The PDK used here is ASAP7 with modified .lib files: the timing, capacitance and power values were changed, while the .lef, .gds and wire RC files are unchanged. All results below are for the modified .lib, and differ from what the original PDK gives.

[src/rtl/fetch_pkg.sv]
// Shared types and defaults for the RV32I instruction fetch unit.
package fetch_pkg;

    localparam int unsigned XLEN = 32;
    localparam logic [XLEN-1:0] DEFAULT_RESET_PC = 32'h0000_0000;

    typedef enum logic [1:0] {
        REQ   = 2'd0,
        ISSUE = 2'd1,
        FAULT = 2'd2
    } fetch_state_t;

    typedef enum logic [1:0] {
        FC_NONE     = 2'b00,
        FC_MISALIGN = 2'b01,
        FC_TIMEOUT  = 2'b10
    } fault_code_t;

endpackage

[src/rtl/fetch_unit.sv]
// Program counter owner: fetches one instruction per step over req/ack and
// hands it to decode over valid/ready, halting on misaligned targets or timeouts.
module fetch_unit
    import fetch_pkg::*;
#(
    parameter logic [XLEN-1:0] RESET_PC = DEFAULT_RESET_PC,
    parameter int unsigned     TIMEOUT  = 16
) (
    input  logic            clock,
    input  logic            nReset,
    output logic            imem_req,
    output logic [XLEN-1:0] imem_addr,
    input  logic            imem_ack,
    input  logic [XLEN-1:0] imem_rdata,
    output logic            insn_valid,
    input  logic            insn_ready,
    output logic [XLEN-1:0] insn_out,
    output logic [XLEN-1:0] pc_out,
    input  logic [XLEN-1:0] next_pc,
    output logic [XLEN-1:0] instret,
    output logic            fault,
    output logic [1:0]      fault_code
);

    localparam int unsigned CNT_W  = (TIMEOUT > 0) ? $clog2(TIMEOUT + 1) : 1;
    localparam bit          TMO_EN = (TIMEOUT != 0);

    fetch_state_t    state_q, state_d;
    fault_code_t     code_q, code_d;
    logic [XLEN-1:0] pc_q, pc_d;
    logic [XLEN-1:0] insn_q, insn_d;
    logic [XLEN-1:0] instret_q, instret_d;
    logic [CNT_W-1:0] tmo_q, tmo_d;
    logic            req_q, req_d;
    logic            valid_q, valid_d;
    logic            fault_q, fault_d;

    // Next-state and next-register values; status flags follow the next state.
    always_comb begin
        state_d   = state_q;
        code_d    = code_q;
        pc_d      = pc_q;
        insn_d    = insn_q;
        instret_d = instret_q;
        tmo_d     = tmo_q;

        unique case (state_q)
            REQ: begin
                // req_q is low only in the first cycle after reset; nothing is outstanding then.
                if (req_q && imem_ack) begin
                    insn_d  = imem_rdata;
                    state_d = ISSUE;
                end else if (req_q && TMO_EN) begin
                    if (tmo_q == CNT_W'(TIMEOUT - 1)) begin
                        state_d = FAULT;
                        code_d  = FC_TIMEOUT;
                    end else begin
                        tmo_d = tmo_q + CNT_W'(1);
                    end
                end
            end
            ISSUE: begin
                if (insn_ready) begin
                    instret_d = instret_q + XLEN'(1);
                    if (next_pc[1:0] == 2'b00) begin
                        pc_d    = next_pc;
                        tmo_d   = '0;
                        state_d = REQ;
                    end else begin
                        state_d = FAULT;
                        code_d  = FC_MISALIGN;
                    end
                end
            end
            FAULT: begin
                state_d = FAULT;
            end
            default: begin
                state_d = FAULT;
            end
        endcase

        req_d   = (state_d == REQ);
        valid_d = (state_d == ISSUE);
        fault_d = (state_d == FAULT);
    end

    always_ff @(posedge clock or negedge nReset) begin
        if (!nReset) begin
            state_q   <= REQ;
            code_q    <= FC_NONE;
            pc_q      <= RESET_PC;
            insn_q    <= '0;
            instret_q <= '0;
            tmo_q     <= '0;
            req_q     <= 1'b0;
            valid_q   <= 1'b0;
            fault_q   <= 1'b0;
        end else begin
            state_q   <= state_d;
            code_q    <= code_d;
            pc_q      <= pc_d;
            insn_q    <= insn_d;
            instret_q <= instret_d;
            tmo_q     <= tmo_d;
            req_q     <= req_d;
            valid_q   <= valid_d;
            fault_q   <= fault_d;
        end
    end

    assign imem_req   = req_q;
    assign imem_addr  = pc_q;
    assign pc_out     = pc_q;
    assign insn_valid = valid_q;
    assign insn_out   = insn_q;
    assign instret    = instret_q;
    assign fault      = fault_q;
    assign fault_code = code_q;

endmodule
[config.mk]
export PLATFORM = asap7
export DESIGN_NAME = fetch_unit
export DESIGN_NICKNAME = d
export VERILOG_FILES = /design/src/rtl/fetch_pkg.sv /design/src/rtl/fetch_unit.sv
export SDC_FILE = /design/constraint.sdc
export NUM_CORES = 1
export LEC_CHECK = 0
export BUFFER_PORTS_ARGS = -buffer_cell BUFx2_ASAP7_75t_R
export CAP_MARGIN = 5
export CORE_UTILIZATION = 40
export CORNER = WC
export CTS_BUF_LIST = BUFx16f_ASAP7_75t_R
export CTS_CLUSTER_DIAMETER = 50
export DETAILED_ROUTE_END_ITERATION = 8
export GPL_TIMING_DRIVEN = 0
export HOLD_SLACK_MARGIN = 8.0
export PLACE_DENSITY = 0.66
export SLEW_MARGIN = 5
export SYNTH_ARGS = -nofsm -noshare
export SYNTH_HDL_FRONTEND = slang
export SYNTH_SLANG_ARGS = --single-unit
export WC_NLDM_LIB_FILES = /design/modified/asap7sc7p5t_AO_RVT_SS_nldm_211120.lib /design/modified/asap7sc7p5t_INVBUF_RVT_SS_nldm_220122.lib /design/modified/asap7sc7p5t_OA_RVT_SS_nldm_211120.lib /design/modified/asap7sc7p5t_SIMPLE_RVT_SS_nldm_211120.lib /design/modified/asap7sc7p5t_SEQ_RVT_SS_nldm_220123.lib
[constraint.sdc]
# times in ps, capacitances in fF
create_clock -name clock -period 420 [get_ports clock]
set_clock_uncertainty 20 [all_clocks]
set_input_delay 84 -clock clock [delete_from_list [all_inputs] [get_ports clock]]
set_output_delay 84 -clock clock [all_outputs]
set_load 0.5 [all_outputs]
[asap7_excerpts/config.mk]
# From asap7/config.mk (excerpt)
# The design's config.mk overrides what is set with ?=.
export DONT_USE_CELLS          = *x1p*_ASAP7* *xp*_ASAP7*
export DONT_USE_CELLS          += SDF* ICG*
export IO_PLACER_H             ?= M4
export IO_PLACER_V             ?= M5
export MIN_ROUTING_LAYER       ?= M2
export MIN_CLK_ROUTING_LAYER   ?= M4
export MAX_ROUTING_LAYER       ?= M7
[asap7_excerpts/tech.lef]
# From asap7/lef/asap7_tech_1x_201209.lef (excerpt)
LAYER M1
  TYPE ROUTING ;
  DIRECTION VERTICAL ;
  PITCH 0.036 ;
  WIDTH 0.018 ;
END M1
LAYER M2
  TYPE ROUTING ;
  DIRECTION HORIZONTAL ;
  WIDTH 0.018 ;
  PITCH 0.045 0.036 ;
END M2
LAYER M3
  TYPE ROUTING ;
  DIRECTION VERTICAL ;
  PITCH 0.036 ;
  WIDTH 0.018 ;
END M3
LAYER M4
  TYPE ROUTING ;
  DIRECTION HORIZONTAL ;
  PITCH 0.048 ;
  WIDTH 0.024 ;
END M4
LAYER M5
  TYPE ROUTING ;
  DIRECTION VERTICAL ;
  PITCH 0.048 ;
  WIDTH 0.024 ;
END M5
LAYER M6
  TYPE ROUTING ;
  DIRECTION HORIZONTAL ;
  PITCH 0.064 ;
  WIDTH 0.032 ;
END M6
LAYER M7
  TYPE ROUTING ;
  DIRECTION VERTICAL ;
  PITCH 0.064 ;
  WIDTH 0.032 ;
  TYPE ROUTING ;
  DIRECTION VERTICAL ;
END M7
# From asap7/lef/asap7sc7p5t_28_R_1x_220121a.lef (excerpt)
SITE asap7sc7p5t
  CLASS CORE ;
  SIZE 0.054 BY 0.270 ;
END asap7sc7p5t
[asap7_excerpts/setRC.tcl]
# From asap7/setRC.tcl (excerpt)
# kohm/um and fF/um, for estimates until the routed wires are extracted.
set_layer_rc -layer M2 -resistance 4.62311E-02 -capacitance 1.84542E-01
set_layer_rc -layer M3 -resistance 3.63251E-02 -capacitance 1.53955E-01
set_layer_rc -layer M4 -resistance 2.03083E-02 -capacitance 1.89434E-01
set_layer_rc -layer M5 -resistance 1.93005E-02 -capacitance 1.71593E-01
set_layer_rc -layer M6 -resistance 1.18619E-02 -capacitance 1.76146E-01
set_layer_rc -layer M7 -resistance 1.25311E-02 -capacitance 1.47030E-01
set_wire_rc -signal -resistance 3.23151E-02 -capacitance 1.73323E-01
set_wire_rc -clock -resistance 5.13971E-02 -capacitance 1.44549E-01
[asap7_excerpts/modified/cells.lib]
/* modified .lib: these are not the original PDK's values */
/* Excerpt of the modified library that the flow read. Cells: for some kinds of gate, the type with
   the most instances after synthesis (run 1). Some cells of the worst setup path after layout (run
   1) are included. Delay tables are given for some arcs of that path, cut to the rows and columns
   near its slews and loads. Of an arc's conditions, only those that set its delay on the path are
   kept. The other tables are samples, cut to their first index points. All files have the units and
   conditions of the first. Everything else is left out. */
/* /design/modified/asap7sc7p5t_AO_RVT_SS_nldm_211120.lib (modified) */
library (asap7sc7p5t_AO_RVT_SS_nldm_211120) {
  delay_model : table_lookup;
  capacitive_load_unit (1,ff);
  leakage_power_unit : "1pW";
  time_unit : "1ps";
  voltage_unit : "1V";
  input_threshold_pct_fall : 50;
  input_threshold_pct_rise : 50;
  nom_voltage : 0.63;
  output_threshold_pct_fall : 50;
  output_threshold_pct_rise : 50;
  slew_lower_threshold_pct_fall : 10;
  slew_lower_threshold_pct_rise : 10;
  slew_upper_threshold_pct_fall : 90;
  slew_upper_threshold_pct_rise : 90;
  lu_table_template (delay_template_7x7_x1) {
    variable_1 : input_net_transition;
    variable_2 : total_output_net_capacitance;
  }
  power_lut_template (power_template_7x7_x1) {
    variable_1 : input_transition_time;
    variable_2 : total_output_net_capacitance;
  }
  cell (AO21x1_ASAP7_75t_R) {
    area : 0.08748;
    leakage_power () {
      value : 1723.22;
    }
    pin (Y) {
      direction : output;
      function : "(A1 * A2) + (B)";
      max_capacitance : 46.08;
      timing () {
        related_pin : "A1";
        timing_sense : positive_unate;
        timing_type : combinational;
        cell_rise (delay_template_7x7_x1) {
          index_1 ("5, 10");
          index_2 ("0.72, 1.44, 2.88");
          values ( \
            "17.1713, 20.8252, 27.5572", \
            "18.05, 21.7061, 28.4371" \
          );
        }
      }
      internal_power () {
        related_pin : "B";
        when : "(!A1 * !A2)";
        rise_power (power_template_7x7_x1) {
          index_1 ("5, 10");
          index_2 ("0.72, 1.44, 2.88");
          values ( \
            "0.0792647, 0.081865, 0.0838522", \
            "0.0769687, 0.0796695, 0.0818445" \
          );
        }
      }
    }
    pin (A1) {
      direction : input;
      capacitance : 0.452765;
    }
    pin (A2) {
      direction : input;
      capacitance : 0.464862;
    }
    pin (B) {
      direction : input;
      capacitance : 0.465644;
    }
  }
}
/* /design/modified/asap7sc7p5t_INVBUF_RVT_SS_nldm_220122.lib (modified) */
library (asap7sc7p5t_INVBUF_RVT_SS_nldm_211120) {
  lu_table_template (delay_template_7x7_x1) {
    variable_1 : input_net_transition;
    variable_2 : total_output_net_capacitance;
  }
  power_lut_template (power_template_7x7_x1) {
    variable_1 : input_transition_time;
    variable_2 : total_output_net_capacitance;
  }
  cell (BUFx2_ASAP7_75t_R) {
    area : 0.0729;
    leakage_power () {
      value : 2036.77;
    }
    pin (Y) {
      direction : output;
      function : "A";
      max_capacitance : 92.16;
    }
    pin (A) {
      direction : input;
      capacitance : 0.471045;
    }
  }
  cell (BUFx3_ASAP7_75t_R) {
    area : 0.08748;
    pin (Y) {
      direction : output;
      function : "A";
      max_capacitance : 92.16;
      timing () {
        related_pin : "A";
        timing_sense : positive_unate;
        timing_type : combinational;
        cell_fall (delay_template_7x7_x1) {
          index_1 ("10, 20");
          index_2 ("5.76, 11.52");
          values ( \
            "30.4946, 39.088", \
            "33.6521, 42.2527" \
          );
        }
      }
    }
    pin (A) {
      direction : input;
      capacitance : 0.546568;
    }
  }
  cell (BUFx4f_ASAP7_75t_R) {
    area : 0.11664;
    pin (Y) {
      direction : output;
      function : "A";
      max_capacitance : 184.32;
      timing () {
        related_pin : "A";
        timing_sense : positive_unate;
        timing_type : combinational;
        cell_fall (delay_template_7x7_x1) {
          index_1 ("10, 20, 40");
          index_2 ("5.76, 11.52");
          values ( \
            "27.8514, 34.5715", \
            "30.9692, 37.6888", \
            "36.9758, 43.6905" \
          );
        }
      }
    }
    pin (A) {
      direction : input;
      capacitance : 0.882209;
    }
  }
  cell (INVx1_ASAP7_75t_R) {
    area : 0.04374;
    leakage_power () {
      value : 664.729;
    }
    pin (Y) {
      direction : output;
      function : "!A";
      max_capacitance : 46.08;
      timing () {
        related_pin : "A";
        timing_sense : negative_unate;
        timing_type : combinational;
        cell_rise (delay_template_7x7_x1) {
          index_1 ("5, 10, 20");
          index_2 ("0.72, 1.44, 2.88");
          values ( \
            "7.05458, 10.3825, 16.9539", \
            "8.3109, 11.6618, 18.2407", \
            "10.7991, 14.2204, 20.8141" \
          );
        }
      }
      internal_power () {
        related_pin : "A";
        rise_power (power_template_7x7_x1) {
          index_1 ("5, 10");
          index_2 ("0.72, 1.44");
          values ( \
            "0.0757439, 0.0769132", \
            "0.0735787, 0.0752454" \
          );
        }
      }
    }
    pin (A) {
      direction : input;
      capacitance : 0.538252;
    }
  }
}
/* /design/modified/asap7sc7p5t_OA_RVT_SS_nldm_211120.lib (modified) */
library (asap7sc7p5t_OA_RVT_SS_nldm_211120) {
  lu_table_template (delay_template_7x7_x1) {
    variable_1 : input_net_transition;
    variable_2 : total_output_net_capacitance;
  }
  cell (OA21x2_ASAP7_75t_R) {
    area : 0.10206;
    leakage_power () {
      value : 2570.55;
    }
    pin (Y) {
      direction : output;
      function : "(A1 * B) + (A2 * B)";
      max_capacitance : 92.16;
      timing () {
        related_pin : "A1";
        timing_sense : positive_unate;
        timing_type : combinational;
        cell_rise (delay_template_7x7_x1) {
          index_1 ("5, 10, 20");
          index_2 ("1.44, 2.88");
          values ( \
            "32.3111, 38.5195", \
            "33.9494, 40.1663", \
            "37.6433, 43.8306" \
          );
        }
      }
    }
    pin (A1) {
      direction : input;
      capacitance : 0.610476;
    }
    pin (A2) {
      direction : input;
      capacitance : 0.64608;
    }
    pin (B) {
      direction : input;
      capacitance : 0.632614;
    }
  }
}
/* /design/modified/asap7sc7p5t_SIMPLE_RVT_SS_nldm_211120.lib (modified) */
library (asap7sc7p5t_SIMPLE_RVT_SS_nldm_211120) {
  lu_table_template (delay_template_7x7_x1) {
    variable_1 : input_net_transition;
    variable_2 : total_output_net_capacitance;
  }
  cell (AND2x2_ASAP7_75t_R) {
    area : 0.08748;
    leakage_power () {
      value : 3319.94;
    }
    pin (Y) {
      direction : output;
      function : "(A * B)";
      max_capacitance : 92.16;
      timing () {
        related_pin : "A";
        timing_sense : positive_unate;
        timing_type : combinational;
        cell_rise (delay_template_7x7_x1) {
          index_1 ("5, 10");
          index_2 ("1.44, 2.88");
          values ( \
            "19.8321, 23.8087", \
            "20.8315, 24.8061" \
          );
        }
      }
    }
    pin (A) {
      direction : input;
      capacitance : 0.375897;
    }
    pin (B) {
      direction : input;
      capacitance : 0.411926;
    }
  }
  cell (NAND2x1_ASAP7_75t_R) {
    area : 0.08748;
    leakage_power () {
      value : 1560.45;
    }
    pin (Y) {
      direction : output;
      function : "(!A) + (!B)";
      max_capacitance : 46.08;
      timing () {
        related_pin : "A";
        timing_sense : negative_unate;
        timing_type : combinational;
        cell_rise (delay_template_7x7_x1) {
          index_1 ("5, 10, 20");
          index_2 ("0.72, 1.44");
          values ( \
            "15.851, 20.8772", \
            "17.5921, 22.6614", \
            "21.3383, 26.3768" \
          );
        }
      }
    }
    pin (A) {
      direction : input;
      capacitance : 0.767666;
    }
    pin (B) {
      direction : input;
      capacitance : 0.767289;
    }
  }
  cell (NOR2x1_ASAP7_75t_R) {
    area : 0.08748;
    leakage_power () {
      value : 1122.6;
    }
    pin (Y) {
      direction : output;
      function : "(!A * !B)";
      max_capacitance : 46.08;
      timing () {
        related_pin : "A";
        timing_sense : negative_unate;
        timing_type : combinational;
        cell_rise (delay_template_7x7_x1) {
          index_1 ("5, 10");
          index_2 ("0.72, 1.44");
          values ( \
            "10.0402, 13.3883", \
            "11.2153, 14.5882" \
          );
        }
      }
    }
    pin (A) {
      direction : input;
      capacitance : 0.921401;
    }
    pin (B) {
      direction : input;
      capacitance : 0.936541;
    }
  }
  cell (OR3x1_ASAP7_75t_R) {
    area : 0.08748;
    leakage_power () {
      value : 1502.17;
    }
    pin (Y) {
      direction : output;
      function : "(A) + (B) + (C)";
      max_capacitance : 46.08;
    }
    pin (A) {
      direction : input;
      capacitance : 0.450327;
    }
    pin (B) {
      direction : input;
      capacitance : 0.41894;
    }
    pin (C) {
      direction : input;
      capacitance : 0.419368;
    }
  }
  cell (OR4x1_ASAP7_75t_R) {
    area : 0.10206;
    pin (Y) {
      direction : output;
      function : "(A) + (B) + (C) + (D)";
      max_capacitance : 46.08;
      timing () {
        related_pin : "B";
        timing_sense : positive_unate;
        timing_type : combinational;
        cell_fall (delay_template_7x7_x1) {
          index_1 ("40, 80, 160");
          index_2 ("0.72, 1.44, 2.88");
          values ( \
            "39.7626, 43.9285, 50.603", \
            "44.9164, 49.1808, 55.9256", \
            "52.4913, 56.8574, 63.8889" \
          );
        }
      }
      timing () {
        related_pin : "C";
        timing_sense : positive_unate;
        timing_type : combinational;
        cell_fall (delay_template_7x7_x1) {
          index_1 ("10, 20, 40");
          index_2 ("1.44, 2.88");
          values ( \
            "41.6763, 48.3391", \
            "42.905, 49.57", \
            "45.1835, 51.8564" \
          );
        }
      }
      timing () {
        related_pin : "D";
        timing_sense : positive_unate;
        timing_type : combinational;
        cell_fall (delay_template_7x7_x1) {
          index_1 ("10, 20");
          index_2 ("0.72, 1.44");
          values ( \
            "38.2207, 42.3851", \
            "39.4053, 43.5751" \
          );
        }
      }
    }
    pin (A) {
      direction : input;
      capacitance : 0.45427;
    }
    pin (B) {
      direction : input;
      capacitance : 0.418102;
    }
    pin (C) {
      direction : input;
      capacitance : 0.414799;
    }
    pin (D) {
      direction : input;
      capacitance : 0.430456;
    }
  }
  cell (TIEHIx1_ASAP7_75t_R) {
    area : 0.04374;
    leakage_power () {
      value : 1.42194;
    }
    pin (H) {
      direction : output;
      function : "1";
    }
  }
  cell (XNOR2x1_ASAP7_75t_R) {
    area : 0.17496;
    leakage_power () {
      value : 4021.59;
    }
    pin (Y) {
      direction : output;
      function : "(A * B) + (!A * !B)";
      max_capacitance : 46.08;
      timing () {
        related_pin : "B";
        timing_sense : negative_unate;
        timing_type : combinational;
        when : "!A";
        cell_rise (delay_template_7x7_x1) {
          index_1 ("20, 40");
          index_2 ("0.72, 1.44");
          values ( \
            "17.683, 22.1708", \
            "21.547, 26.72" \
          );
        }
      }
    }
    pin (A) {
      direction : input;
      capacitance : 1.23986;
    }
    pin (B) {
      direction : input;
      capacitance : 1.24771;
    }
  }
}
/* /design/modified/asap7sc7p5t_SEQ_RVT_SS_nldm_220123.lib (modified) */
library (asap7sc7p5t_SEQ_RVT_SS_nldm_220123) {
  lu_table_template (delay_template_7x7) {
    variable_1 : input_net_transition;
    variable_2 : total_output_net_capacitance;
  }
  power_lut_template (passive_power_template_7x1) {
    variable_1 : input_transition_time;
  }
  cell (DFFASRHQNx1_ASAP7_75t_R) {
    area : 0.37908;
    leakage_power () {
      value : 3684.04;
    }
    pin (QN) {
      direction : output;
      function : "IQN";
      max_capacitance : 46.08;
      timing () {
        related_pin : "CLK";
        timing_sense : non_unate;
        timing_type : rising_edge;
        cell_fall (delay_template_7x7) {
          index_1 ("10, 20, 40");
          index_2 ("2.88, 5.76");
          values ( \
            "90.945, 108.606", \
            "94.1124, 111.781", \
            "100.058, 117.715" \
          );
        }
      }
    }
    pin (CLK) {
      direction : input;
      capacitance : 0.412283;
      internal_power () {
        when : "(!D * !RESETN * !SETN * !QN)";
        rise_power (passive_power_template_7x1) {
          index_1 ("5, 10, 20");
          values ( \
            "0.140097, 0.139059, 0.137416" \
          );
        }
      }
    }
    pin (D) {
      direction : input;
      capacitance : 0.50142;
    }
    pin (RESETN) {
      direction : input;
      capacitance : 0.668824;
    }
    pin (SETN) {
      direction : input;
      capacitance : 0.975089;
    }
    ff (IQN,IQNN) {
      clear : "!SETN";
      clocked_on : "CLK";
      next_state : "!D";
      preset : "!RESETN";
    }
  }
}
Results with the modified .lib:
### Yosys cells after proc, flatten, opt, wreduce, memory -nomap -nowiden

Cells that the tools add are included.

| storage, ports and cells | value |
|---|---|
| word-level logic and storage cells | 50 |
| output and inout bits | 133 |
| register bits after elaboration | 108 |
| input port bits | 68 |

| operators by class | value |
|---|---|
| equality and inequality tests | 11 |
| reductions and logical operators | 10 |
| multiplexer cells | 18 |
| add/subtract/negate cells | 2 |

Operators with widths:

| cell | count |
|---|---|
| $add 32x1->32 const B | 1 |
| $mux 5 | 5 |
| $mux 2 | 10 |
| $ne 2x2->1 const B | 7 |
| $reduce_and 6->1 | 2 |
| $pmux 5 s2 | 1 |
| $pmux 2 s2 | 2 |
| $logic_not 2->1 | 3 |
| $add 5x1->5 const B | 1 |
| $eq 5x4->1 const B | 1 |
| $eq 2x1->1 const B | 2 |
| $reduce_and 2->1 | 2 |
| $reduce_and 3->1 | 1 |
| $eq 2x2->1 const B | 1 |
| $reduce_bool 2->1 | 1 |
| $logic_and 1x1->1 | 1 |

### Logic depth before layout (Yosys ltp)

Gate-level depths: netlist (run 1).

| logic depth | value |
|---|---|
| depth in word-level cells | 6 |
| mapped depth | 7 |
| gate-level depth less buffers | 4 |

### Worst setup path after synthesis (run 1)

No wires, ideal clock.

| path | value |
|---|---|
| path type | register to register |
| from | register instret_q[1], in the netlist instret[1] |
| to | register instret_q[27], in the netlist instret[27] |
| data arrival time | 280.9 ps |
| data required time | 369.0 ps |
| buffers on the path | 2 |
| clock period less this slack | 331.9 ps |
| setup time | 31.0 ps |
| cell stages (with the launch flop) | 7 |
| setup slack | 88.1 ps |
| cell sequence | DFFASRHQNx1 > OR4x1 > OR4x1 > BUFx4f > BUFx3 > OR4x2 > XNOR2x1 |

| on the way | value |
|---|---|
| longest elaborated chain between the ends | 1 |

RTL lines:

| element | line | text |
|---|---|---|
| start, declared | fetch_unit.sv:32 | `logic [XLEN-1:0] instret_q, instret_d;` |
| start signal, assigned | fetch_unit.sv:104 | `instret_q <= instret_d;` |
| $add 32x1->32 | fetch_unit.sv:64 | `instret_d = instret_q + XLEN'(1);` |

No other way between the ends.
A chain may end at the register's enable or synchronous reset.

### Final worst setup path (run 1)

| path | value |
|---|---|
| from | register instret_q[1], in the netlist instret[1] |
| to | register instret_q[17], in the netlist instret[17] |

The elaborated chain is that of the path after synthesis.

### Use of the excerpt's cells after synthesis (run 1)

Cells by type:

| cell type | count | area (um^2) |
|---|---|---|
| INVx1 | 107 | 4.680 |
| DFFASRHQNx1 | 106 | 40.182 |
| AO21x1 | 65 | 5.686 |
| BUFx2 | 44 | 3.208 |
| NOR2x1 | 38 | 3.324 |
| AND2x2 | 35 | 3.062 |
| XNOR2x1 | 20 | 3.499 |
| OR3x1 | 20 | 1.750 |
| OR4x1 | 14 | 1.429 |
| OA21x2 | 5 | 0.510 |
| BUFx3 | 5 | 0.437 |
| NAND2x1 | 3 | 0.262 |
| BUFx4f | 2 | 0.233 |
| TIEHIx1 | 1 | 0.044 |
| types not in the excerpt (15) | 52 | 6.269 |
| total | 517 | 74.577 |

### Cell delays on the worst setup path of the routed design (run 1)

Extracted parasitics: loads include the wires, and delays are computed at the effective capacitance, not at the whole load.

| launch | value |
|---|---|
| path type | register to register |
| launch clock arrival | 54.3 ps |

Arcs:

| cell type | timing arc | transitions | input wire delay (ps) | slew at the input (ps) | load (fF) | arc delay (ps) |
|---|---|---|---|---|---|---|
| DFFASRHQNx1 | CLK -> QN | rise -> fall | 0.0 | 15.2 | 3.11 | 93.8 |
| OR4x1 | B -> Y | fall -> fall | 0.3 | 54.1 | 0.56 | 40.6 |
| OR4x1 | D -> Y | fall -> fall | 0.1 | 13.7 | 1.00 | 40.2 |
| BUFx4f | A -> Y | fall -> fall | 0.1 | 16.6 | 5.89 | 29.6 |
| BUFx3 | A -> Y | fall -> fall | 0.6 | 19.7 | 6.73 | 34.5 |
| OR4x1 | C -> Y | fall -> fall | 1.3 | 27.0 | 1.56 | 44.2 |
| XNOR2x1 | B -> Y | fall -> rise | 0.2 | 20.8 | 0.78 | 18.2 |

| at the end point | value |
|---|---|
| data arrival time | 358.2 ps |
| data required time | 426.3 ps |
| setup slack | 68.1 ps |

Results with the modified .lib:
==> results of run 1 <==
cell families (layout without fill, tap and decap cells):
family	count (synthesis)	count (layout)	synth area share (%)
AOI/OAI and AO/OA	79	79	9.87
xor gates and xnor gates	30	30	6.84
buffers and inverters	162	380	12.0
DFF	106	106	53.9
other	1	106	0.0587
and+or+nand+nor	139	139	17.3
power groups by stage:
stage | registers, mW | logic (mW) | clock network (mW)
floorplan | 0.119 | 0.0134 | 0
global placement | 0.120 | 0.0269 | 0
detailed placement | 0.120 | 0.0282 | 0
CTS | 0.118 | 0.0283 | 0.173
global route | 0.118 | 0.0306 | 0.180
finish | 0.118 | 0.0282 | 0.170
sequential cells by signal (all words and copies together) (netlist names):
name,flops
fault,1
imem_addr,32
fault_code,2
imem_req,1
tmo_q,5
insn_out,32
state_q,1
instret,32
layer usage:
layer	part of all wire [%]	wire length [um]
M4	10	166
M6	0	0
M3	46	742
M7	0	0
M2	37	591
M5	6.7	108
layout make-up:
cell class | instances | area, sq um
tie cells | 106 | 4.64
clock inverters | 5 | 0.700
repair buffers | 202 | 15.3
plain buffers | 53 | 4.17
inverters | 109 | 4.81
clock buffers | 11 | 3.53
well taps | 100 | 2.92
multi-input cells | 248 | 25.4
flip-flops and latches | 106 | 40.2
fillers | 973 | 82.1
cells in the mapped netlist:
library cell | count | area share, %
OAI21x1 | 2 | 0.31
OR4x1 | 14 | 1.9
AO211x2 | 1 | 0.31
DFFASRHQNx1 | 106 | 54
BUFx3 | 5 | 0.59
INVx1 | 107 | 6.3
AND4x1 | 4 | 0.55
OR5x1 | 10 | 1.6
AOI21x1 | 3 | 0.47
BUFx6f | 2 | 0.39
AND3x1 | 3 | 0.35
NAND2x1 | 3 | 0.35
BUFx4f | 2 | 0.31
XNOR2x1 | 20 | 4.7
OR4x2 | 5 | 0.78
INVx3 | 1 | 0.098
XNOR2x2 | 10 | 2.2
NOR2x1 | 38 | 4.5
OR5x2 | 1 | 0.18
AO21x1 | 65 | 7.6
AO32x1 | 2 | 0.31
AND2x2 | 35 | 4.1
OR2x2 | 6 | 0.70
OA211x2 | 1 | 0.16
OA21x2 | 5 | 0.68
TIEHIx1 | 1 | 0.059
BUFx2 | 44 | 4.3
INVx2 | 1 | 0.078
OR3x1 | 20 | 2.3
worst paths after layout:
kind / startpoint / to / slack (ps)
max: instret[1] / instret[17] / 68
min: nReset / instret[7] / 28
max reg2reg: instret[1] / instret[17] / 68
min reg2reg: fault_code[0] / fault_code[0] / 47
max in group asynchronous: nReset / imem_addr[27] / 254
min in group clock: next_pc[15] / imem_addr[15] / 30
metrics by stage:
stage | std cells | power (mW) | setup WS [ps]
6_report | 940 | 0.316 | 68.1
5_1_grt | 940 | 0.329 | 61.0
4_1_cts | 940 | 0.319 | 67.6
3_5_place_dp | 924 | 0.148 | 70.0
3_3_place_gp | 922 | 0.147 | 46.4
2_1_floorplan | 622 | 0.132 | 88.1
==> results.toml, run 1 <==
[run_status]
status = "complete, no violations"

[route]
viasPerCell = 5.79
vias = 5438
wl_um = 1610
firstDrtPassIters = 3
ant_nets = 0
drc = 0
wl_per_cell_um = 1.71
drtIter0Drc = 148

[placement]
port_buffers = 200
place_area_sq_um = 97.3
routabilityCongestion = 0.546
dp_hpwl_um = 1260

[sta]
whs_ps = 28.0
hold_viol_final = 0
relSlewSlack_pct = 62.6
min_period_ps = 352
fmax_mhz = 2840
rsz0062_at_grt = "false"
drv_slew = 0
setup_violations = 0
fin_setup_tns_ps = 0
worstMarginPinSlew_ps = 120
fin_crit_sh_pct = 83.8

[power]
p_sw_mw = 0.112
vdd_drop_max_uv = 1860
p_leak_nw = 1230
clkPwrFrac_pct = 53.8
pwr-share-seq_pct = 37.3
p_int_mw = 0.203
power_density_mw_per_mm2 = 3110
combPwrFrac_pct = 8.9
swShare_pct = 35.4

[layout]
final_cell_area_sq_um = 102
final_core_utilization_pct = 55.3
finalNetCount = 903
diodes = 0
area_growth_pct = 36.2
final_common_cell = "BUFx2"
drive_gt1_share_pct = 40.1
layout_common_cells = "243 x BUFx2, 107 x INVx1, 106 x DFFASRHQNx1, 106 x TIEHIx1, 65 x AO21x1"

[global_routing]
grt_max_degree = 45
globalRoutem2Util_pct = 17.5
grt_pass1_vias = 5385
grt_overflow = 0
grtUsagem4_pct = 3.27
grt.busiest_layer = "M2"
m3_usage_pct = 15.3
grt_usage_pct = 8.02
grt_pass1_wl_um = 2590

[cts]
cts_sinks = 106
clockBufferDepth = 2
tritoncts = "done"
ctsResizeCount = 0
root_buffer = "BUFx16f"
cts_setup_buffers = 0
cts_buffers = 9
htree_levels = 3
clock_latency_ps = 56
cts-hold-fix-buffers = 0
clk_pin_slew_ps = 16

[setup_path]
crit_top_cell = "OR4x1"
crit_buf_inv = 2
r2r_cells = 6
worstSetupEndpointType = "register"
critPathLaunchType = "register"
crit_chain = "OR4x1 -> OR4x1 -> BUFx4f -> BUFx3 -> OR4x1 -> XNOR2x1"
worstPathRequired_ps = 426
worstSetupPathDepth = 6
cp_max_fo = 10
criticalPathCategory = "reg -> reg"
slowest_delay_ps = 94
cp_top_family = "simple AND/OR/NAND/NOR gates"
worstPathArrival_ps = 358
cp_slowest_cell = "DFFASRHQNx1"

[logic_synthesis]
yosys.cell_types.count = 29
synth-seq-cells = 106
yosys_warnings = 1
yosysSeqAreaShare_pct = 53.9
syn_avg_cell_area_sq_um = 0.144
syn_area_sq_um = 74.6
synthCells = 517

[die]
die_area_sq_um = 245
die_x_um = 15.7
fp.coreArea_sq_um = 184
die_y_um = 15.7
start_util_pct = 40.6
io_pins = 201
num_rows = 50

[worst_hold_path]
hp-class = "in -> async"

[flow_run]
max_cap_violations = 0
Note: power is estimated with default switching activity, not from simulation.
==> inputs of run 2 (changes only) <==
--- a/config.mk
+++ b/config.mk
@@ -5,6 +5,7 @@
 export SDC_FILE = /design/constraint.sdc
 export NUM_CORES = 1
 export LEC_CHECK = 0
+export ABC_AREA = 1
 export BUFFER_PORTS_ARGS = -buffer_cell BUFx2_ASAP7_75t_R
 export CAP_MARGIN = 5
 export CORE_UTILIZATION = 40
@@ -14,7 +15,7 @@
 export DETAILED_ROUTE_END_ITERATION = 8
 export GPL_TIMING_DRIVEN = 0
 export HOLD_SLACK_MARGIN = 8.0
-export PLACE_DENSITY = 0.66
+export PLACE_DENSITY = 0.68
 export SLEW_MARGIN = 5
 export SYNTH_ARGS = -nofsm -noshare
 export SYNTH_HDL_FRONTEND = slang
==> constraint.sdc (replaced) <==
# times in ps, capacitances in fF
create_clock -name clock -period 310 [get_ports clock]
set_clock_uncertainty 20 [all_clocks]
set_input_delay 62 -clock clock [delete_from_list [all_inputs] [get_ports clock]]
set_output_delay 62 -clock clock [all_outputs]
set_load 0.5 [all_outputs]
Results with the modified .lib:
==> results.toml, run 2 <==
[run_status]
status = "complete, no violations"

[die]
fp.coreArea_sq_um = 193
die_x_um = 16.0
die_y_um = 16.0
num_rows = 51
start_util_pct = 40.8
io_pins = 201
die_area_sq_um = 257

[logic_synthesis]
synthTopCellsByCount = "109 x INVx1, 106 x DFFASRHQNx1, 99 x NOR2x1"
synthTopCellsByArea = "DFFASRHQNx1 51%, NOR2x1 11%, AO21x1 7.2%"
yosys_warnings = 1
synth_top_area_cell = "DFFASRHQNx1"
yosysSeqAreaShare_pct = 51.1
yosys.cell_types.count = 31
synth-seq-cells = 106
synthCells = 560
syn_area_sq_um = 78.6
synth_top_area_share_pct = 51.1
synth.most_common_cell = "INVx1"
synthFlopType = "DFFASRHQNx1"
ys_async_sr_fraction_pct = 100
syn_avg_cell_area_sq_um = 0.140

[worst_hold_path]
hold_depth = 2
hp-class = "in -> reg"

[route]
routed-wl-m4_um = 225
drc = 0
drtIter0Drc = 110
vias = 6101
ant_nets = 0
wl_m2_um = 671
firstDrtPassIters = 3
viasPerCell = 5.79
wl_per_cell_um = 1.69
wl_m3_um = 805
wl_um = 1780

[layout]
drive_gt1_share_pct = 42.5
layout_common_cells = "292 x BUFx2, 109 x INVx1, 106 x DFFASRHQNx1, 106 x TIEHIx1, 99 x NOR2x1"
diodes = 0
final_common_cell = "BUFx2"
n_fill_cell = 1076
final_core_utilization_pct = 57.9
finalNetCount = 1015
instances_no_fill = 1054
area_growth_pct = 41.8

[setup_path]
cp_top_family = "flip-flops"
slowest_delay_ps = 97
cp_max_fo = 5
criticalPathCategory = "reg -> out"
critPathLaunchType = "register"
crit_chain = "INVx4 -> BUFx6f -> BUFx2"
cp_slowest_cell = "DFFASRHQNx1"
r2r_cells = 5
worstSetupEndpointType = "primary output"
worstPathArrival_ps = 221
worstPathRequired_ps = 228
r2r_slack_ps = 8
worstSetupPathDepth = 3
crit_buf_inv = 3

[placement]
dp_hpwl_um = 1370
dp_cells = 969
dp_slack_ps = -15.4
routabilityCongestion = 0.545
port_buffers = 200

[cts]
clock_latency_ps = 56
root_buffer = "BUFx16f"
cts_buffers = 9
htree_levels = 3
clk_pin_slew_ps = 16
clockBufferDepth = 2
tritoncts = "done"
cts_sinks = 106

[sta]
relSlewSlack_pct = 68.8
setup_violations = 0
min_period_ps = 303
drv_slew = 0
fin_ws_ps = 7.06
fmax_mhz = 3300
worstMarginPinSlew_ps = 100
whs_ps = 10.8
hold_viol_final = 0
fin_crit_sh_pct = 97.7

[global_routing]
grt_overflow = 0
grt_usage_pct = 8.46
grt_pass1_vias = 5811
grt_pass1_wl_um = 2840
grt_max_degree = 45

[power]
power_density_mw_per_mm2 = 9800
vdd_drop_max_uv = 3070
p_leak_nw = 1310
power_mw = 1.09

[flow_run]
max_cap_violations = 0
==> run 2: final cells by class <==
type	instances	area, sq um	area share [%]
sequential	106	40.2	36.0
multi-input combinational	289	29.0	26.0
timing repair buffer	271	20.5	18.4
inverter	115	5.15	4.62
buffer	49	4.78	4.29
tie	106	4.64	4.16
clock buffer	11	3.53	3.17
tap	102	2.97	2.67
clock inverter	5	0.700	0.628
==> run 2: layer usage <==
metal	vias to the layer above	GRT usage, %	share of wire, %
M1	2339	-	-
M2	3249	19.8	38
M3	416	15.6	45
M4	97	3.69	13
M5	0	2.75	4.4
M6	0	0	0
M7	-	0	0
==> run 2: metrics by stage <==
step	cell area [sq um]	TNS [ps]
final	111	0
after global routing	111	-1.11
after CTS	111	0
after detailed placement	101	-372
after global placement	101	-4660
after floorplan	83.2	0
==> run 2: what timing repair did <==
action	CTS	global route
gates resized for setup	4	6
pin swaps	1	2
setup endpoints to repair	68	36
hold endpoints to repair	80	1
setup buffers	7	7
gates cloned	1	0
hold buffers	54	1
==> run 2: kinds of logic (layout without fill, tap and decap cells) <==
group	after synthesis	in the layout	share of synthesized area, %
compound gates	86	86	10.5
xor+xnor	20	20	4.13
buf+inv	165	451	12.5
flops	106	106	51.1
other cells	1	106	0.0556
simple gates	182	183	21.7
==> run 2: power by group <==
group / leakage, nW / switching (mW) / internal (mW) / total [mW]
clock: 91.6 / 0.123 / 0.107 / 0.230
combinational: 991 / 0.231 / 0.248 / 0.480
sequential: 228 / 0.0823 / 0.300 / 0.382
==> run 2: final timing paths <==
kind	start	end
max in group asynchronous	nReset	insn_out[16]
min in group asynchronous	nReset	instret[20]
worst max-delay path	fault	fault
worst min-delay path	next_pc[16]	imem_addr[16]
worst min register to register	tmo_q[4]	tmo_q[4]
worst max register to register	fault	instret[4]
==> inputs of run 3 (changes only) <==
--- a/config.mk
+++ b/config.mk
@@ -5,7 +5,7 @@
 export SDC_FILE = /design/constraint.sdc
 export NUM_CORES = 1
 export LEC_CHECK = 0
-export ABC_AREA = 1
+export ABC_CLOCK_PERIOD_IN_PS = 310
 export BUFFER_PORTS_ARGS = -buffer_cell BUFx2_ASAP7_75t_R
 export CAP_MARGIN = 5
 export CORE_UTILIZATION = 40
@@ -15,7 +15,7 @@
 export DETAILED_ROUTE_END_ITERATION = 8
 export GPL_TIMING_DRIVEN = 0
 export HOLD_SLACK_MARGIN = 8.0
-export PLACE_DENSITY = 0.68
+export PLACE_DENSITY = 0.77
 export SLEW_MARGIN = 5
 export SYNTH_ARGS = -nofsm -noshare
 export SYNTH_HDL_FRONTEND = slang
Results with the modified .lib:
==> results.toml, run 3 (synthesis gave the netlist of run 1 again) <==
[run_status]
status = "finished with violations"
violations = "setup timing"

[setup_path]
r2r_cells = 6
worstSetupEndpointType = "register"
worstPathArrival_ps = 330
crit_start = "instret[1]"
r2r_end = "instret[27]"
worstPathRequired_ps = 316
r2r_slack_ps = -14
critPathLaunchType = "register"
criticalPathCategory = "reg -> reg"
cp_max_fo = 10
r2r_start = "instret[1]"

[cts]
htree_levels = 3
tritoncts = "done"
cts_buffers = 9
root_buffer = "BUFx16f"
clk_pin_slew_ps = 15
cts_sinks = 106
clock_latency_ps = 58
clockBufferDepth = 2

[layout]
final_cell_area_sq_um = 105
instances_no_fill = 980
final_common_cell = "BUFx2"
seqCellArea_sq_um = 40.2
layout_common_cells = "259 x BUFx2, 109 x INVx1, 106 x DFFASRHQNx1, 106 x TIEHIx1, 65 x AO21x1"
final_core_utilization_pct = 57.2
area_growth_pct = 40.9
multi_input_area_sq_um = 25.4
drive_gt1_share_pct = 42.6
diodes = 0
n_fill_cell = 1013
finalNetCount = 943

[global_routing]
grt_pass1_wl_um = 2490
grt_overflow = 0
grt_pass1_vias = 5341
grt_usage_pct = 7.82
grt_max_degree = 41

[power]
power_density_mw_per_mm2 = 3920
vdd_drop_max_uv = 1950
p_leak_nw = 1330
power_mw = 0.412

[placement]
dp_cells = 924
port_buffers = 200
routabilityCongestion = 0.539
dp_hpwl_um = 1200
place_area_sq_um = 97.7

[sta]
fmax_mhz = 3080
worstMarginPinSlew_ps = 95.1
hold_viol_final = 0
fin_ws_ps = -14.3
relSlewSlack_pct = 70.3
setup_violations = 22
drv_slew = 0
rsz0062_at_grt = "true"
whs_ps = 9.11
min_period_ps = 324
fin_crit_sh_pct = 105

[worst_hold_path]
hold_start = "next_pc[20]"
min_to = "imem_addr[20]"
hp-class = "in -> reg"
hold_depth = 2

[die]
die_y_um = 15.7
io_pins = 201
num_rows = 50
fp.coreArea_sq_um = 184
die_x_um = 15.7
start_util_pct = 40.6
die_area_sq_um = 245

[route]
ant_nets = 0
drtIter0Drc = 152
wl_m3_um = 705
wl_per_cell_um = 1.60
viasPerCell = 5.68
vias = 5570
routed-wl-m4_um = 175
wl_um = 1570
drc = 0
firstDrtPassIters = 4
wl_m2_um = 583

[flow_run]
max_cap_violations = 0
## run 3: worst max path at each step
stage	depth (start not counted)	endpoint	slack [ps]
6_report	6	instret[27]	-14
5_1_grt	6	instret[31]	-23
4_1_cts	5	instret[25]	-19
3_5_place_dp	6	instret[27]	-33
3_3_place_gp	1	instret[10]	-43
2_1_floorplan	6	instret[23]	-18
## run 3: metrics by stage
stage	worst slack (ps)	TNS [ps]
floorplan	-18.0	-208
finish	-14.3	-141
global placement	-43.2	-4869
CTS	-18.7	-204
detailed placement	-32.9	-1004
global route	-22.8	-350
## run 3: timing repair
action                                 CTS  global route
gates resized for setup                 16             5
hold buffers                            17             5
setup buffers                           14             6
setup endpoints to repair               58            59
endpoints found under the hold margin   42             5
pin swaps                                4            12
## run 3: cell type report
type / instances / share of cell area (%)
tap: 100 / 2.77
buffer: 51 / 4.66
clock inverter: 6 / 0.375
sequential: 106 / 38.2
tie: 106 / 4.41
multi-input combinational: 248 / 24.1
clock buffer: 10 / 3.05
timing repair buffer: 244 / 17.8
inverter: 109 / 4.58
## run 3: worst max-delay path, stage by stage, from the launching register on
cell and delay, ps:
DFFASRHQNx1 79, OR4x1 40, OR4x1 39, BUFx6f 30, BUFx12f 26, OR4x2 43
XNOR2x1 17
## run 3: layer usage
| metal | GRT usage [%] | vias up |
|---|---|---|
| M6 | 0 | 0 |
| M3 | 14.7 | 366 |
| M4 | 3.24 | 115 |
| M1 | - | 2158 |
| M2 | 17.1 | 2929 |
| M5 | 3.62 | 2 |
| M7 | 0 | - |
## run 3: where the power goes
part	switching, mW	internal (mW)	leakage, nW
Sequential	0.00361	0.155	236
Combinational	0.0261	0.0158	1010
Clock	0.114	0.0959	81.4
